$ cat src/rtl/maze_pkg.sv
// Shared maze constants, direction codes, round states and wall-index helpers.
package maze_pkg;

  localparam int MAZE_COLS = 10;
  localparam int MAZE_ROWS = 15;

  localparam int H_WALL_W   = (MAZE_ROWS + 1) * MAZE_COLS;
  localparam int V_WALL_W   = MAZE_ROWS * (MAZE_COLS + 1);
  localparam int WALL_IDX_W = $clog2((H_WALL_W > V_WALL_W) ? H_WALL_W : V_WALL_W);

  localparam logic [1:0] DIR_UP    = 2'd0;
  localparam logic [1:0] DIR_RIGHT = 2'd1;
  localparam logic [1:0] DIR_DOWN  = 2'd2;
  localparam logic [1:0] DIR_LEFT  = 2'd3;

  typedef enum logic [2:0] {
    IDLE,
    GEN_RST,
    GEN_WAIT,
    PLAY,
    WON
  } state_e;

  typedef logic [WALL_IDX_W-1:0] wall_idx_t;

  // Index of the horizontal wall directly above cell (row, col).
  function automatic wall_idx_t h_wall_idx(input logic [3:0] row, input logic [3:0] col);
    return wall_idx_t'(int'(row) * MAZE_COLS + int'(col));
  endfunction

  // Index of the vertical wall directly left of cell (row, col).
  function automatic wall_idx_t v_wall_idx(input logic [3:0] row, input logic [3:0] col);
    return wall_idx_t'(int'(row) * (MAZE_COLS + 1) + int'(col));
  endfunction

endpackage

$ cat src/rtl/maze_wall_lookup.sv
// Combinational move check: a move is blocked by a closed wall or by the grid edge.
module maze_wall_lookup
  import maze_pkg::*;
(
  input  logic [3:0]          row,
  input  logic [3:0]          col,
  input  logic [1:0]          dir,
  input  logic [H_WALL_W-1:0] h_walls,
  input  logic [V_WALL_W-1:0] v_walls,
  output logic                blocked
);

  // Edge check and wall bit are OR-ed so an open wall on the border never lets the player out.
  always_comb begin
    blocked = 1'b1;
    case (dir)
      DIR_UP:    blocked = (row == 4'd0) || h_walls[h_wall_idx(row, col)];
      DIR_DOWN:  blocked = (row == 4'(MAZE_ROWS - 1)) || h_walls[h_wall_idx(4'(row + 4'd1), col)];
      DIR_LEFT:  blocked = (col == 4'd0) || v_walls[v_wall_idx(row, col)];
      DIR_RIGHT: blocked = (col == 4'(MAZE_COLS - 1)) || v_walls[v_wall_idx(row, col) + wall_idx_t'(1)];
      default:   blocked = 1'b1;
    endcase
  end

endmodule

$ cat src/rtl/maze_game_controller.sv
// Round sequencer: pulses the generator reset, waits for the maze, then runs player moves.
module maze_game_controller
  import maze_pkg::*;
#(
  parameter int COLS           = MAZE_COLS,
  parameter int ROWS           = MAZE_ROWS,
  parameter int GEN_RST_CYCLES = 4,
  parameter int CNT_W          = 16
) (
  input  logic                       clk,
  input  logic                       rst,
  input  logic                       start,
  input  logic                       move_valid,
  input  logic [1:0]                 move_dir,
  input  logic                       gen_busy,
  input  logic [(ROWS+1)*COLS-1:0]   h_walls,
  input  logic [ROWS*(COLS+1)-1:0]   v_walls,
  output logic                       gen_rst,
  output logic                       ready,
  output logic [3:0]                 player_row,
  output logic [3:0]                 player_col,
  output logic [CNT_W-1:0]           move_count,
  output logic                       bump,
  output logic                       won
);

  localparam int GC_W = $clog2(GEN_RST_CYCLES + 1);
  localparam logic [GC_W-1:0] GC_LOAD = GC_W'(GEN_RST_CYCLES - 1);

  state_e           state_reg;
  logic [GC_W-1:0]  gen_cnt_reg;
  logic             settle_reg;
  logic             gen_rst_reg;
  logic             ready_reg;
  logic             won_reg;
  logic             bump_reg;
  logic [3:0]       row_reg;
  logic [3:0]       col_reg;
  logic [CNT_W-1:0] move_count_reg;

  logic             blocked;
  logic [3:0]       row_next;
  logic [3:0]       col_next;
  logic             at_exit;

  maze_wall_lookup u_wall_lookup (
    .row     (row_reg),
    .col     (col_reg),
    .dir     (move_dir),
    .h_walls (h_walls),
    .v_walls (v_walls),
    .blocked (blocked)
  );

  // Candidate position for the requested direction; only committed when the move is not blocked.
  always_comb begin
    row_next = row_reg;
    col_next = col_reg;
    case (move_dir)
      DIR_UP:    row_next = row_reg - 4'd1;
      DIR_DOWN:  row_next = row_reg + 4'd1;
      DIR_LEFT:  col_next = col_reg - 4'd1;
      DIR_RIGHT: col_next = col_reg + 4'd1;
      default:   ;
    endcase
    at_exit = (row_next == 4'(ROWS - 1)) && (col_next == 4'(COLS - 1));
  end

  // Round FSM with registered outputs; start outside IDLE/WON restarts generation and drops any move.
  always_ff @(posedge clk or negedge rst) begin
    if (!rst) begin
      state_reg      <= IDLE;
      gen_cnt_reg    <= '0;
      settle_reg     <= 1'b0;
      gen_rst_reg    <= 1'b1;
      ready_reg      <= 1'b0;
      won_reg        <= 1'b0;
      bump_reg       <= 1'b0;
      row_reg        <= '0;
      col_reg        <= '0;
      move_count_reg <= '0;
    end else begin
      bump_reg <= 1'b0;
      if (start) begin
        state_reg   <= GEN_RST;
        gen_cnt_reg <= GC_LOAD;
        gen_rst_reg <= 1'b1;
        ready_reg   <= 1'b0;
        won_reg     <= 1'b0;
      end else begin
        case (state_reg)
          IDLE: gen_rst_reg <= 1'b1;
          GEN_RST: begin
            if (gen_cnt_reg == '0) begin
              state_reg   <= GEN_WAIT;
              gen_rst_reg <= 1'b0;
              settle_reg  <= 1'b1;
            end else begin
              gen_cnt_reg <= gen_cnt_reg - 1'b1;
            end
          end
          GEN_WAIT: begin
            if (settle_reg) begin
              settle_reg <= 1'b0;
            end else if (!gen_busy) begin
              state_reg      <= PLAY;
              ready_reg      <= 1'b1;
              row_reg        <= '0;
              col_reg        <= '0;
              move_count_reg <= '0;
            end
          end
          PLAY: begin
            if (move_valid) begin
              if (blocked) begin
                bump_reg <= 1'b1;
              end else begin
                row_reg <= row_next;
                col_reg <= col_next;
                if (move_count_reg != {CNT_W{1'b1}}) begin
                  move_count_reg <= move_count_reg + 1'b1;
                end
                if (at_exit) begin
                  state_reg <= WON;
                  ready_reg <= 1'b0;
                  won_reg   <= 1'b1;
                end
              end
            end
          end
          WON: ;
          default: state_reg <= IDLE;
        endcase
      end
    end
  end

  assign gen_rst    = gen_rst_reg;
  assign ready      = ready_reg;
  assign won        = won_reg;
  assign bump       = bump_reg;
  assign player_row = row_reg;
  assign player_col = col_reg;
  assign move_count = move_count_reg;

endmodule

$ cat config.mk
export PLATFORM = ihp-sg13g2
export DESIGN_NAME = maze_game_controller
export DESIGN_NICKNAME = d
export VERILOG_FILES = /design/src/rtl/maze_pkg.sv /design/src/rtl/maze_wall_lookup.sv /design/src/rtl/maze_game_controller.sv
export SDC_FILE = /design/constraint.sdc
export NUM_CORES = 1
export LEC_CHECK = 0
export ABC_CLOCK_PERIOD_IN_PS = 3100
export BUFFER_PORTS_ARGS = -buffer_cell sg13g2_buf_2
export CORE_MARGIN = 20
export CORE_UTILIZATION = 35
export CTS_CLUSTER_SIZE = 5
export DETAILED_ROUTE_END_ITERATION = 12
export GPL_TIMING_DRIVEN = 0
export PLACE_DENSITY = 0.62
export SLEW_MARGIN = 20
export SYNTH_ARGS = -nofsm -noshare
export SYNTH_HDL_FRONTEND = slang
export SYNTH_HIERARCHICAL = 1
export SYNTH_SLANG_ARGS = --single-unit
$ cat constraint.sdc
create_clock -name clk -period 3.1 [get_ports clk]
set_input_delay 0.93 -clock clk [delete_from_list [all_inputs] [get_ports clk]]
set_output_delay 0.93 -clock clk [all_outputs]
set_load 0.005 [all_outputs]
$ cat ihp-sg13g2_excerpts/config.mk
# Excerpt of ihp-sg13g2/config.mk
# A value set with ?= is a default, which the design's own settings replace.
export DONT_USE_CELLS += \
sg13g2_lgcp_1 \
sg13g2_sighold \
sg13g2_slgcp_1 \
sg13g2_dfrbp_2
export MIN_ROUTING_LAYER    ?= Metal2
export MAX_ROUTING_LAYER    ?= Metal5
$ cat ihp-sg13g2_excerpts/tech.lef
# Excerpt of ihp-sg13g2/lef/sg13g2_tech.lef
LAYER Metal1
  TYPE ROUTING ;
  DIRECTION HORIZONTAL ;
  PITCH 0.42 ;
  WIDTH 0.16 ;
END Metal1
LAYER Metal2
  TYPE ROUTING ;
  DIRECTION VERTICAL ;
  PITCH 0.48 ;
  WIDTH 0.20 ;
END Metal2
LAYER Metal3
  TYPE ROUTING ;
  DIRECTION HORIZONTAL ;
  PITCH 0.42 ;
  WIDTH 0.20 ;
END Metal3
LAYER Metal4
  TYPE ROUTING ;
  DIRECTION VERTICAL ;
  PITCH 0.48 ;
  WIDTH 0.20 ;
END Metal4
LAYER Metal5
  TYPE ROUTING ;
  DIRECTION HORIZONTAL ;
  PITCH 0.42 ;
  WIDTH 0.20 ;
END Metal5
# Excerpt of ihp-sg13g2/lef/sg13g2_stdcell.lef
SITE CoreSite
  CLASS CORE ;
  SIZE 0.48 BY 3.78 ;
END CoreSite
$ cat ihp-sg13g2_excerpts/setRC.tcl
# Excerpt of ihp-sg13g2/setRC.tcl
# kohm/um and pF/um, for estimates until the routed wires are extracted.
set_layer_rc -layer Metal2 -resistance 2.53519E-03 -capacitance 1.69121E-04
set_layer_rc -layer Metal3 -resistance 1.54329E-03 -capacitance 1.82832E-04
set_layer_rc -layer Metal4 -resistance 6.31424E-04 -capacitance 1.66454E-04
set_layer_rc -layer Metal5 -resistance 6.84051E-04 -capacitance 8.57431E-05
set_wire_rc -signal -resistance 2.07259E-03 -capacitance 1.73072E-04
set_wire_rc -clock -resistance 2.48603E-03 -capacitance 1.44812E-04
$ cat ihp-sg13g2_excerpts/cells.lib
/* Excerpt of the cell library that the flow read, with its values unchanged. Cells: for some kinds
   of gate, the type with the most instances after synthesis (run 1). It also covers part of the
   worst setup path after synthesis (run 1). Delay tables are given for some arcs of that path, cut
   to the rows and columns near its slews and loads. Of an arc's conditions, only those that set its
   delay on the path are kept. Everything else is left out. */
/* ihp-sg13g2/lib/sg13g2_stdcell_typ_1p20V_25C.lib */
library (sg13g2_stdcell_typ_1p20V_25C) {
  delay_model : table_lookup;
  capacitive_load_unit (1,pf);
  leakage_power_unit : "1pW";
  time_unit : "1ns";
  voltage_unit : "1V";
  input_threshold_pct_fall : 50;
  input_threshold_pct_rise : 50;
  nom_temperature : 25;
  nom_voltage : 1.2;
  output_threshold_pct_fall : 50;
  output_threshold_pct_rise : 50;
  slew_lower_threshold_pct_fall : 20;
  slew_lower_threshold_pct_rise : 20;
  slew_upper_threshold_pct_fall : 80;
  slew_upper_threshold_pct_rise : 80;
  operating_conditions (sg13g2_stdcell_typ_1p20V_25C) {
    process : 1;
    temperature : 25;
    voltage : 1.2;
  }
  lu_table_template (TIMING_DELAY_7x7ds1) {
    variable_1 : input_net_transition;
    variable_2 : total_output_net_capacitance;
  }
  cell (sg13g2_a221oi_1) {
    area : 14.5152;
    pin (Y) {
      direction : "output";
      function : "!((A1*A2)+(B1*B2)+C1)";
      max_capacitance : 0.3;
      timing () {
        related_pin : "C1";
        timing_sense : negative_unate;
        timing_type : combinational;
        when : "(!A1 * !A2 * B1 * !B2)";
        cell_rise (TIMING_DELAY_7x7ds1) {
          index_1 ("0.0186, 0.0966");
          index_2 ("0.001, 0.0234, 0.039");
          values ( \
            "0.0608354, 0.227885, 0.341697", \
            "0.0892334, 0.26018, 0.37449" \
          );
        }
      }
    }
    pin (A1) {
      direction : "input";
      capacitance : 0.00296655;
    }
    pin (A2) {
      direction : "input";
      capacitance : 0.00300247;
    }
    pin (B1) {
      direction : "input";
      capacitance : 0.00292453;
    }
    pin (B2) {
      direction : "input";
      capacitance : 0.00302059;
    }
    pin (C1) {
      direction : "input";
      capacitance : 0.0028559;
    }
  }
  cell (sg13g2_buf_16) {
    area : 45.36;
    pin (X) {
      direction : "output";
      function : "A";
      max_capacitance : 4.8;
      timing () {
        related_pin : "A";
        timing_sense : positive_unate;
        timing_type : combinational;
        cell_rise (TIMING_DELAY_7x7ds1) {
          index_1 ("0.0186, 0.0966, 0.174, 0.3294");
          index_2 ("0.001, 0.3744, 0.624");
          values ( \
            "0.0559696, 0.129942, 0.174003", \
            "0.09361, 0.168776, 0.212744", \
            "0.118026, 0.195208, 0.238981", \
            "0.153532, 0.234971, 0.278392" \
          );
        }
      }
    }
    pin (A) {
      direction : "input";
      capacitance : 0.0170499;
    }
  }
  cell (sg13g2_dfrbpq_1) {
    area : 48.9888;
    pin (Q) {
      direction : "output";
      function : "IQ";
      max_capacitance : 0.3;
      timing () {
        related_pin : "CLK";
        timing_sense : non_unate;
        timing_type : rising_edge;
        cell_rise (TIMING_DELAY_7x7ds1) {
          index_1 ("0.0186, 0.0966");
          index_2 ("0.039, 0.0648");
          values ( \
            "0.264872, 0.336742", \
            "0.303134, 0.374646" \
          );
        }
      }
    }
    pin (CLK) {
      direction : "input";
      capacitance : 0.00276968;
    }
    pin (D) {
      direction : "input";
      capacitance : 0.00141962;
    }
    pin (RESET_B) {
      direction : "input";
      capacitance : 0.00508666;
    }
    ff (IQ,IQN) {
      clear : "RESET_B'";
      clocked_on : "CLK";
      next_state : "D";
    }
  }
  cell (sg13g2_mux4_1) {
    area : 38.1024;
    cell_leakage_power : 464.975;
    pin (X) {
      direction : "output";
      function : "(A0*(!S0*!S1))+(A1*(S0*!S1))+(A2*(!S0*S1))+(A3*(S0*S1))";
      max_capacitance : 0.3;
    }
    pin (A0) {
      direction : "input";
      capacitance : 0.0027824;
    }
    pin (A1) {
      direction : "input";
      capacitance : 0.00275974;
    }
    pin (A2) {
      direction : "input";
      capacitance : 0.00278105;
    }
    pin (A3) {
      direction : "input";
      capacitance : 0.00284281;
    }
    pin (S0) {
      direction : "input";
      capacitance : 0.00824878;
    }
    pin (S1) {
      direction : "input";
      capacitance : 0.00501805;
    }
  }
  cell (sg13g2_nand2_1) {
    area : 7.2576;
    cell_leakage_power : 81.2456;
    pin (Y) {
      direction : "output";
      function : "!(A*B)";
      max_capacitance : 0.3;
    }
    pin (A) {
      direction : "input";
      capacitance : 0.00288593;
    }
    pin (B) {
      direction : "input";
      capacitance : 0.00297812;
    }
  }
  cell (sg13g2_nand3b_1) {
    area : 12.7008;
    pin (Y) {
      direction : "output";
      function : "!(!A_N*B*C)";
      max_capacitance : 0.3;
      timing () {
        related_pin : "A_N";
        timing_sense : positive_unate;
        timing_type : combinational;
        cell_rise (TIMING_DELAY_7x7ds1) {
          index_1 ("0.0186, 0.0966, 0.174");
          index_2 ("0.001, 0.0234, 0.039");
          values ( \
            "0.0549079, 0.1195, 0.162832", \
            "0.088347, 0.153572, 0.19705", \
            "0.109583, 0.17525, 0.218786" \
          );
        }
      }
    }
    pin (A_N) {
      direction : "input";
      capacitance : 0.00222256;
    }
    pin (B) {
      direction : "input";
      capacitance : 0.00297309;
    }
    pin (C) {
      direction : "input";
      capacitance : 0.00298984;
    }
  }
  cell (sg13g2_nor2_1) {
    area : 7.2576;
    cell_leakage_power : 82.9235;
    pin (Y) {
      direction : "output";
      function : "!(A+B)";
      max_capacitance : 0.3;
    }
    pin (A) {
      direction : "input";
      capacitance : 0.00304068;
    }
    pin (B) {
      direction : "input";
      capacitance : 0.00291906;
    }
  }
  cell (sg13g2_o21ai_1) {
    area : 9.072;
    cell_leakage_power : 126.64;
    pin (Y) {
      direction : "output";
      function : "!((A1+A2)*B1)";
      max_capacitance : 0.3;
    }
    pin (A1) {
      direction : "input";
      capacitance : 0.00337155;
    }
    pin (A2) {
      direction : "input";
      capacitance : 0.0033406;
    }
    pin (B1) {
      direction : "input";
      capacitance : 0.00320963;
    }
  }
}
# Cells and area after synthesis (run 1), for the excerpt's cell types
# lib_cell count area_um2
set synth_cells_by_type {}
lappend synth_cells_by_type {nand2_1 161 1168.5}
lappend synth_cells_by_type {o21ai_1 126 1143.1}
lappend synth_cells_by_type {mux4_1 115 4381.8}
lappend synth_cells_by_type {nor2_1 113 820.1}
lappend synth_cells_by_type {a221oi_1 46 667.7}
lappend synth_cells_by_type {dfrbpq_1 35 1714.6}
lappend synth_cells_by_type {nand3b_1 6 76.2}
lappend synth_cells_by_type {buf_16 2 90.7}
lappend synth_cells_by_type {{types not in the excerpt (32)} 757 8052.5}
lappend synth_cells_by_type {{all cells} 1361 18115.2}

# Slew, load and delay along the worst setup path after synthesis (run 1)
# No wires, ideal clock.
dict set report synth_path_start {
  path_kind {reg2reg}
  launch_clk_at_ns 0.0000
}
# lib_cell pins edges in_slew_ns load_pF cell_delay_ns
set synth_arcs {}
lappend synth_arcs {dfrbpq_1 CLK->Q rise->rise 0.0000 0.0425 0.2656}
lappend synth_arcs {buf_16 A->X rise->rise 0.1797 0.0369 0.1268}
lappend synth_arcs {xor2_1 A->X rise->rise 0.0308 0.0235 0.2120}
lappend synth_arcs {nor3_1 A->Y rise->fall 0.2200 0.0028 0.0924}
lappend synth_arcs {a221oi_1 C1->Y fall->rise 0.0610 0.0027 0.0888}
lappend synth_arcs {buf_2 A->X rise->rise 0.1119 0.0171 0.1234}
lappend synth_arcs {xnor2_1 B->Y rise->rise 0.0493 0.0052 0.0935}
lappend synth_arcs {xor2_1 B->X rise->rise 0.0775 0.0087 0.1433}
lappend synth_arcs {buf_8 A->X rise->rise 0.1010 0.0415 0.1112}
lappend synth_arcs {buf_16 A->X rise->rise 0.0373 0.0375 0.0723}
lappend synth_arcs {mux4_1 S1->X rise->fall 0.0241 0.0030 0.1170}
lappend synth_arcs {a221oi_1 A2->Y fall->rise 0.0401 0.0022 0.1382}
lappend synth_arcs {nand3b_1 A_N->Y rise->rise 0.0991 0.0031 0.0951}
lappend synth_arcs {a221oi_1 B2->Y rise->fall 0.0475 0.0058 0.0820}
lappend synth_arcs {nor4_2 A->Y fall->rise 0.0978 0.0035 0.1521}
lappend synth_arcs {o21ai_1 A2->Y rise->fall 0.0972 0.0075 0.0935}
lappend synth_arcs {nor2b_1 A->Y fall->rise 0.0645 0.0086 0.0966}
lappend synth_arcs {nand4_1 D->Y rise->fall 0.0960 0.0182 0.2480}
lappend synth_arcs {a21oi_2 B1->Y fall->rise 0.2339 0.0309 0.2067}
lappend synth_arcs {nand3_1 C->Y rise->fall 0.1798 0.0032 0.1153}
lappend synth_arcs {o21ai_1 A2->Y fall->rise 0.0689 0.0014 0.0804}
dict set report synth_path_end {
  arrival_time_ns 2.7541
  required_time_ns 2.9717
  slack_ns 0.2176
}

==> results of run 1 <==
## cell families (layout without fill, tap and decap cells)
logic type | after synthesis | after routing | share of synthesized area [%]
AOI/OAI and AO/OA | 333 | 333 | 18.9
xor gates and xnor gates | 34 | 34 | 2.72
buffers and inverters | 206 | 783 | 10.8
DFF | 35 | 35 | 9.47
muxes | 182 | 182 | 30.9
and+or+nand+nor | 571 | 571 | 27.1
## cell type report
class / instances / area (um2) / area share, %
inverter: 52 / 294 / 1.16
clock inverter: 5 / 27.2 / 0.108
sequential: 35 / 1730 / 6.83
clock buffer: 9 / 212 / 0.839
multi-input combinational: 1120 / 14600 / 57.7
timing repair buffer: 570 / 6400 / 25.3
buffer: 147 / 2040 / 8.07
## routing by layer
layer	up-vias	share of wire (%)	global-route usage, %
Metal4	32	10	1.64
Metal3	1017	45	21.6
Metal1	6321	-	-
Metal5	-	0.31	0
Metal2	6549	45	31.6
## synth_stat cells (all sizes together)
library cell / n
nand2: 163
buf: 154
o21ai: 126
nor2: 116
mux4: 115
a21oi: 101
nand3: 70
mux2: 67
inv: 52
nor3: 49
a221oi: 46
and2: 43
a22oi: 42
nand2b: 37
dfrbpq: 35
xnor2: 26
nor2b: 21
a21o: 18
nand4: 17
nor4: 14
and3: 10
or2: 9
and4: 8
xor2: 8
nand3b: 6
or3: 6
or4: 2
## through the flow
step | setup slack, ns | TNS, ns | area (um2) | util [%]
after floorplan | 0.218 | 0 | 18100 | -
after global placement | -0.770 | -16.09 | 21400 | 42.2
after detailed placement | -1.79 | -46.97 | 22200 | 43.8
after CTS | -0.259 | -4.53 | 25000 | 49.4
after global routing | -0.479 | -11.11 | 25300 | 49.9
final | -0.323 | -6.54 | 25300 | 49.9
## worst reg2reg max path, delay by kind of cell, from the launching register on
kind	cells	stage delay, ns
compound gates	10	1.20
xor+xnor	1	0.09
buf+inv	12	1.14
flops	1	0.19
mux	1	0.15
simple gates	4	0.54
## how the worst max path moves through the flow
| stage | from | endpoint |
|---|---|---|
| 2_1_floorplan | player_row[2]$_DFFE_PN0P_ | move_count[2]$_DFFE_PN0P_ |
| 3_3_place_gp | player_col[0]$_DFFE_PN0P_ | move_count[5]$_DFFE_PN0P_ |
| 3_5_place_dp | player_row[0]$_DFFE_PN0P_ | move_count[7]$_DFFE_PN0P_ |
| 4_1_cts | player_row[1]$_DFFE_PN0P_ | move_count[8]$_DFFE_PN0P_ |
| 5_1_grt | player_col[1]$_DFFE_PN0P_ | move_count[3]$_DFFE_PN0P_ |
| 6_report | player_col[1]$_DFFE_PN0P_ | move_count[12]$_DFFE_PN0P_ |
## repair_timing
action	in CTS	in global routing
endpoints found under the setup margin	30	29
setup buffers	86	15
resized for setup	337	26
pin swaps	67	40
gates cloned	0	0
==> flow_summary.toml, run 1 <==
[synth]
synth_top_cell_area_share_pct = 24.2
ys_top_cells_by_area = "mux4_1 24%, dfrbpq_1 9.5%, mux2_1 6.7%"
ys_types = 40
ys_warn_count = 4
ys_seq_elements = 35
yosysSeqAreaShare_pct = 9.47
syn_nets = 1693
syn-mean-instance-area_um2 = 13.3
synth_top_area_cell = "mux4_1"
syn_area_mm2 = 0.0181
syn_inst = 1361

[worst_setup_path]
cp.depth = 28
arrival_ns = 3.48
r2r-end = "move_count[12]$_DFFE_PN0P_"
worstPathRequired_ns = 3.16
worst_setup_path_start_kind = "flop"
max_stage_delay_ns = 0.20
critical_path_class = "reg -> reg"
worst-r2r-cell-count = 28
crit_top_cell = "buf_8"
r2r_setup_slack_ns = -0.32
end_kind = "flop"
r2r_start = "player_col[1]$_DFFE_PN0P_"
cp_num_buf_inv = 12
path_delay_family = "compound AO/OA/AOI/OAI gates"
cpMaxStageDelayCell = "o21ai_1"
cp_max_fo = 8

[global_routing]
grt_overflow = 0
grt_first_pass_wirelength_mm = 109
grt_pass1_vias = 13600
track_usage_pct = 13.4
antenna_found_initial = 0
grt_max_degree = 9

[floorplanning]
io_pins = 360
core_area_mm2 = 0.0506
initial_utilization_pct = 35.8
taps = 0
die-area_mm2 = 0.0716
die_w_um = 268
rows = 59
die_h_um = 268

[cells_and_area]
layout_common_cells = "444 x buf_2, 155 x nand2_1, 126 x o21ai_1"
diodes = 0
fin_cells = 1938
layout-drive-gt1-share_pct = 34.0
final_common_cell = "buf_2"
area_delta_synth_final_pct = 39.6
final_nets = 2267
fillers = 3042
largest_reg_flops = 16

[sta]
finalSetupViolCount = 27
final.period_utilization_pct = 110
fmax_ghz = 0.292
worstMarginPinSlew_ns = 0.314
finalClockSkew_ns = 0.00334
slew_headroom_pct = 87.5
finalCriticalPeriod_ns = 3.42
drv_fanout = 0
holdWs_ns = 0.296
fin_ws_ns = -0.323
grt_setup_unrepaired = "yes"
maxSlewViolCount = 0
finalHoldViolCount = 0

[route]
postRouteAntennaNets = 0
vias = 13900
metal2_length_mm = 34.0
vias_per_cell = 7.18
first_pass_iters = 5
wl_mm = 76.3
wl_metal3_mm = 34.1
drc = 0
wl_metal4_mm = 7.98
drt_iter0_drc = 1251
avgRoutedWirePerCell_um = 39.4

[placed_design]
place.gp.congestion = 0.624
placedCellCount = 1833
hpwl_mm = 63.0
numPortBuffers = 358

[run]
cap_viol_max_count = 0

[clock_network]
clock_latency_ns = 0.17
clk_pin_slew_ns = 0.03
clockBufferDepth = 2
holdBufCountCts = 0
cts_made_buffers = 9
root_buffer = "buf_8"
cts_tree = "built"
h-tree-depth = 3
cts_sinks = 35

[hold_path]
hold_path_class = "reg -> reg"
holdPathEnd = "won$_DFFE_PN0P_"
min_from = "won$_DFFE_PN0P_"
worstHoldPathCells = 2

[status]
status = "finished, violations left"
violations = "setup timing"
Power of run 1 is left out: the tool's default activity adds up to more than one toggle a clock period on the data nets, which glitch-free logic cannot reach.
==> inputs of run 2 (changes only) <==
Settings changed: ABC_AREA set to 1, PLACE_DENSITY 0.62 to 0.63.
==> run 2 against run 1 <==
The run now ends clean. Maximum frequency rose by 11%. Hold slack got worse by 0.017 ns. Die area fell by 8.4%. Sequential cell count did not move. Register-to-register slack improved by 0.34 ns. Via count rose by 1.8%. Sequential share of layout area rose by 0.76 points. Area after synthesis fell by 9.9%. Non-clock buffer count fell by 46. Setup slack improved by 0.34 ns. Critical path type unchanged.
==> flow_summary.toml, run 2 <==
[clock_network]
clockBufferDepth = 2
cts_made_buffers = 9
root_buffer = "buf_8"
clock_latency_ns = 0.17
cts_sinks = 35
holdBufCountCts = 0
clk_pin_slew_ns = 0.03
cts_tree = "built"
h-tree-depth = 3

[sta]
finalSetupViolCount = 0
finalCriticalPeriod_ns = 3.08
fin_ws_ns = 0.0192
final.period_utilization_pct = 99.4
finalClockSkew_ns = 0.00268
fmax_ghz = 0.325
maxSlewViolCount = 0
worstMarginPinSlew_ns = 0.504
drv_fanout = 0
finalHoldViolCount = 0
fin_tns_setup_ns = 0
slew_headroom_pct = 79.9
grt_setup_unrepaired = "yes"

[synth]
ys_seq_elements = 35
syn_area_mm2 = 0.0163
ys_warn_count = 4
ys_types = 32
synth_top_cell_area_share_pct = 16.9
synth_flop_cell = "dfrbpq_1"
syn-mean-instance-area_um2 = 9.52
synth_top_area_cell = "nand2_1"
synthTopCellsByCount = "381 x nand2_1, 211 x o21ai_1, 198 x a21oi_1"
synthMostInstantiatedCell = "nand2_1"
syn_inst = 1714
yosysSeqAreaShare_pct = 10.5
ys_top_cells_by_area = "nand2_1 17%, o21ai_1 12%, a21oi_1 11%"
syn_nets = 2046

[worst_setup_path]
end_kind = "flop"
worstPathRequired_ns = 3.15
max_stage_delay_ns = 0.21
arrival_ns = 3.13
worst_setup_path_start_kind = "flop"
critical_path_class = "reg -> reg"
worst-r2r-cell-count = 29
cpMaxStageDelayCell = "dfrbpq_2"
cp_max_fo = 8

[route]
metal2_length_mm = 31.3
wl_metal4_mm = 5.25
wl_mm = 69.9
avgRoutedWirePerCell_um = 30.6
vias = 14200
postRouteAntennaNets = 0
first_pass_iters = 5
drc = 0
wl_metal3_mm = 32.5
vias_per_cell = 6.20
drt_iter0_drc = 1089

[global_routing]
grt_overflow = 0
grt_first_pass_wirelength_mm = 99.2
antenna_found_initial = 0
track_usage_pct = 13.3
grt_max_degree = 9
grt_pass1_vias = 13700

[floorplanning]
die_w_um = 256
rows = 56
io_pins = 360
die-area_mm2 = 0.0655
initial_utilization_pct = 35.8
core_area_mm2 = 0.0456
taps = 0
die_h_um = 256

[hold_path]
hold_path_class = "reg -> reg"
worstHoldPathCells = 2

[cells_and_area]
diodes = 0
area_delta_synth_final_pct = 39.0
layout-drive-gt1-share_pct = 27.6
post-route-util_pct = 49.7
final_nets = 2615
largest_reg_flops = 16
fin_cells = 2286
layout_common_cells = "417 x buf_2, 337 x nand2_1, 211 x o21ai_1"
final_common_cell = "buf_2"

[status]
status = "complete, no violations"

[placed_design]
numPortBuffers = 359
preCtsSetupSlack_ns = -1.96
place.gp.congestion = 0.588
placedCellCount = 2194
hpwl_mm = 58.7

[run]
cap_viol_max_count = 0
[run 2: kinds of logic (layout without fill, tap and decap cells)]
kind of cell	after synthesis	in the layout	synth area share [%]
AOI/OAI and AO/OA	454	454	25.9
xor gates and xnor gates	30	30	2.67
buffers and inverters	227	799	10.2
DFF	35	35	10.5
muxes	45	45	5.00
and+or+nand+nor	923	923	45.8
[run 2: cell type report]
cell class | count | area (um2)
buffer | 112 | 1210
clock buffer | 9 | 212
clock inverter | 5 | 27.2
fill | 2998 | 22900
inverter | 114 | 659
multi-input combinational | 1452 | 13200
sequential | 35 | 1720
timing repair buffer | 559 | 5660
[run 2: worst max-delay path: cells and delay by family, from the launching register on]
family	cells	cell delay, ns
AO/OA/AOI/OAI	4	0.39
XOR/XNOR	1	0.11
buffers and inverters	9	0.94
flip-flops	1	0.21
AND/OR/NAND/NOR	15	1.29
[run 2: final timing paths]
kind                                            start                          to  slack (ns)
setup / recovery            player_row[1]$_DFFE_PN0P_   move_count[0]$_DFFE_PN0P_        0.02
hold / removal             gen_cnt_reg[2]$_DFFE_PN0P_  gen_cnt_reg[2]$_DFFE_PN0P_        0.28
setup reg to reg            player_row[1]$_DFFE_PN0P_   move_count[0]$_DFFE_PN0P_        0.02
hold reg to reg            gen_cnt_reg[2]$_DFFE_PN0P_  gen_cnt_reg[2]$_DFFE_PN0P_        0.28
max in group asynchronous                         rst   move_count[0]$_DFFE_PN0P_        1.69
min in group asynchronous                         rst   move_count[1]$_DFFE_PN0P_        1.11
[run 2: per-stage QoR]
step	hold slack (ns)	area, um2
detailed placement	0.275	20500
global placement	0.265	19600
global route	0.298	22700
CTS	0.285	21900
floorplan	0.254	16300
finish	0.279	22700
[run 2: layer usage]
layer | vias up | global-route usage, % | share of wire [%]
Metal1 | 6836 | - | -
Metal2 | 6407 | 29.9 | 45
Metal3 | 861 | 23.0 | 47
Metal4 | 60 | 0.673 | 7.5
Metal5 | - | 0.274 | 1.1
[run 2: what timing repair did]
item,4_1_cts,5_1_grt
endpoints found under the hold margin,0,0
gates resized for setup,205,101
setup buffers,49,39
cloned,0,0
endpoints found under the setup margin,30,29
pin swaps,26,57
Power of run 2 is left out for the same reason.
==> inputs of run 3 (changes only) <==
Settings changed: GPL_TIMING_DRIVEN 0 to 1.
==> run 3 against run 2 <==
Core utilization down 3.3 points. Count of clock-buffer cells in the layout unchanged. Critical path depth up 3. Design area down 6.6%.
==> flow_summary.toml, run 3 (synthesized netlist as in run 2, its figures left out) <==
[global_routing]
grt_first_pass_wirelength_mm = 81.1
track_usage_pct = 10.4
use_metal4_pct = 0.107
grt_use_metal3_pct = 17.4
top_usage_layer = "Metal2"
metal2_usage_pct = 24.9
grt_pass1_vias = 12500
antenna_found_initial = 0
grt_max_degree = 9
grt_overflow = 0

[placed_design]
place.gp.congestion = 0.587
hpwl_mm = 47.8
numPortBuffers = 359
preCtsSetupSlack_ns = 0.0687
placedCellCount = 2189

[hold_path]
worstHoldPathCells = 2
holdPathEnd = "gen_cnt_reg[2]$_DFFE_PN0P_"
min_from = "gen_cnt_reg[2]$_DFFE_PN0P_"
hold_path_class = "reg -> reg"

[cells_and_area]
regArea_mm2 = 0.00172
largest_reg_flops = 16
fin_cells = 2233
layout_common_cells = "401 x buf_2, 369 x nand2_1, 211 x o21ai_1"
multi_input_comb_area_mm2 = 0.0130
layout-drive-gt1-share_pct = 22.0
final_common_cell = "buf_2"
area_delta_synth_final_pct = 29.8
final_nets = 2562
fillers = 3140
diodes = 0

[floorplanning]
die-area_mm2 = 0.0655
rows = 56
core_area_mm2 = 0.0456
io_pins = 360
die_w_um = 256
taps = 0
die_h_um = 256
initial_utilization_pct = 35.8

[worst_setup_path]
r2r_setup_slack_ns = 0.27
cp_max_fo = 8
critical_path_class = "reg -> reg"
cpMaxStageDelayCell = "dfrbpq_2"
r2r_start = "player_row[0]$_DFFE_PN0P_"
r2r-end = "move_count[8]$_DFFE_PN0P_"
startpoint = "player_row[0]$_DFFE_PN0P_"
arrival_ns = 2.88
worstPathRequired_ns = 3.15
worst_setup_path_start_kind = "flop"
worst-r2r-cell-count = 32
max_stage_delay_ns = 0.22
crit_top_cell = "nand2_2"
end_kind = "flop"

[route]
vias_per_cell = 5.72
drc = 0
wl_mm = 54.9
vias = 12800
first_pass_iters = 5
drt_iter0_drc = 726
avgRoutedWirePerCell_um = 24.6
postRouteAntennaNets = 0

[clock_network]
clk_pin_slew_ns = 0.03
cts_made_buffers = 9
root_buffer = "buf_8"
cts_sinks = 35
clock_latency_ns = 0.17
clockBufferDepth = 2
cts_tree = "built"
holdBufCountCts = 0
h-tree-depth = 3

[sta]
maxSlewViolCount = 0
finalCriticalPeriod_ns = 2.83
fmax_ghz = 0.353
fin_ws_ns = 0.267
worstMarginPinSlew_ns = 0.343
finalClockSkew_ns = 0.00459
drv_fanout = 0
final.period_utilization_pct = 91.4
finalHoldViolCount = 0
finalSetupViolCount = 0
slew_headroom_pct = 86.3

[status]
status = "complete, no violations"

[run]
cap_viol_max_count = 0
[run 3: cell count changes in the layout (fill, tap and decap cells not counted), sizes merged]
cell	change
buf	-53
[run 3: metrics by stage]
step | util [%] | setup TNS (ns) | hold slack, ns | area [um2]
after global routing | 46.5 | -0.0791 | 0.292 | 21200
after floorplan | - | 0 | 0.254 | 16300
after CTS | 45.7 | 0 | 0.276 | 20900
after detailed placement | 45.2 | 0 | 0.266 | 20600
after global placement | 45.2 | 0 | 0.264 | 20600
final | 46.5 | 0 | 0.274 | 21200
[run 3: worst max-delay path by stage]
stage and end:
5_1_grt move_count[6]$_DFFE_PN0P_, 4_1_cts move_count[1]$_DFFE_PN0P_, 6_report move_count[8]$_DFFE_PN0P_, 3_3_place_gp move_count[13]$_DFFE_PN0P_
3_5_place_dp move_count[11]$_DFFE_PN0P_, 2_1_floorplan move_count[10]$_DFFE_PN0P_
[run 3: repair_timing]
item / 4_1_cts / 5_1_grt
gates resized for setup: 0 / 39
endpoints found under the setup margin: 0 / 29
setup buffers: 0 / 30
[run 3: metal layers]
metal / part of all wire (%) / routed length, um
Metal3: 45 / 25000
Metal4: 3.5 / 1950
Metal2: 51 / 28000
Metal5: 0.016 / 9
[run 3: area by class of cell]
cell class | instances | area share [%]
multi-input cells | 1452 | 61.4
inverters | 114 | 3.00
clock buffers | 9 | 1.00
flip-flops and latches | 35 | 8.12
clock inverters | 5 | 0.128
repair buffers | 618 | 26.4
[run 3: critical path, delay by kind of cell (launching register included)]
| kind | cells | cell delay [ns] |
|---|---|---|
| and+or+nand+nor | 23 | 1.57 |
| buffers and inverters | 7 | 0.63 |
| DFF | 1 | 0.22 |
| xor gates and xnor gates | 1 | 0.15 |
| AOI/OAI and AO/OA | 1 | 0.12 |
Power of run 3 is left out for the same reason.
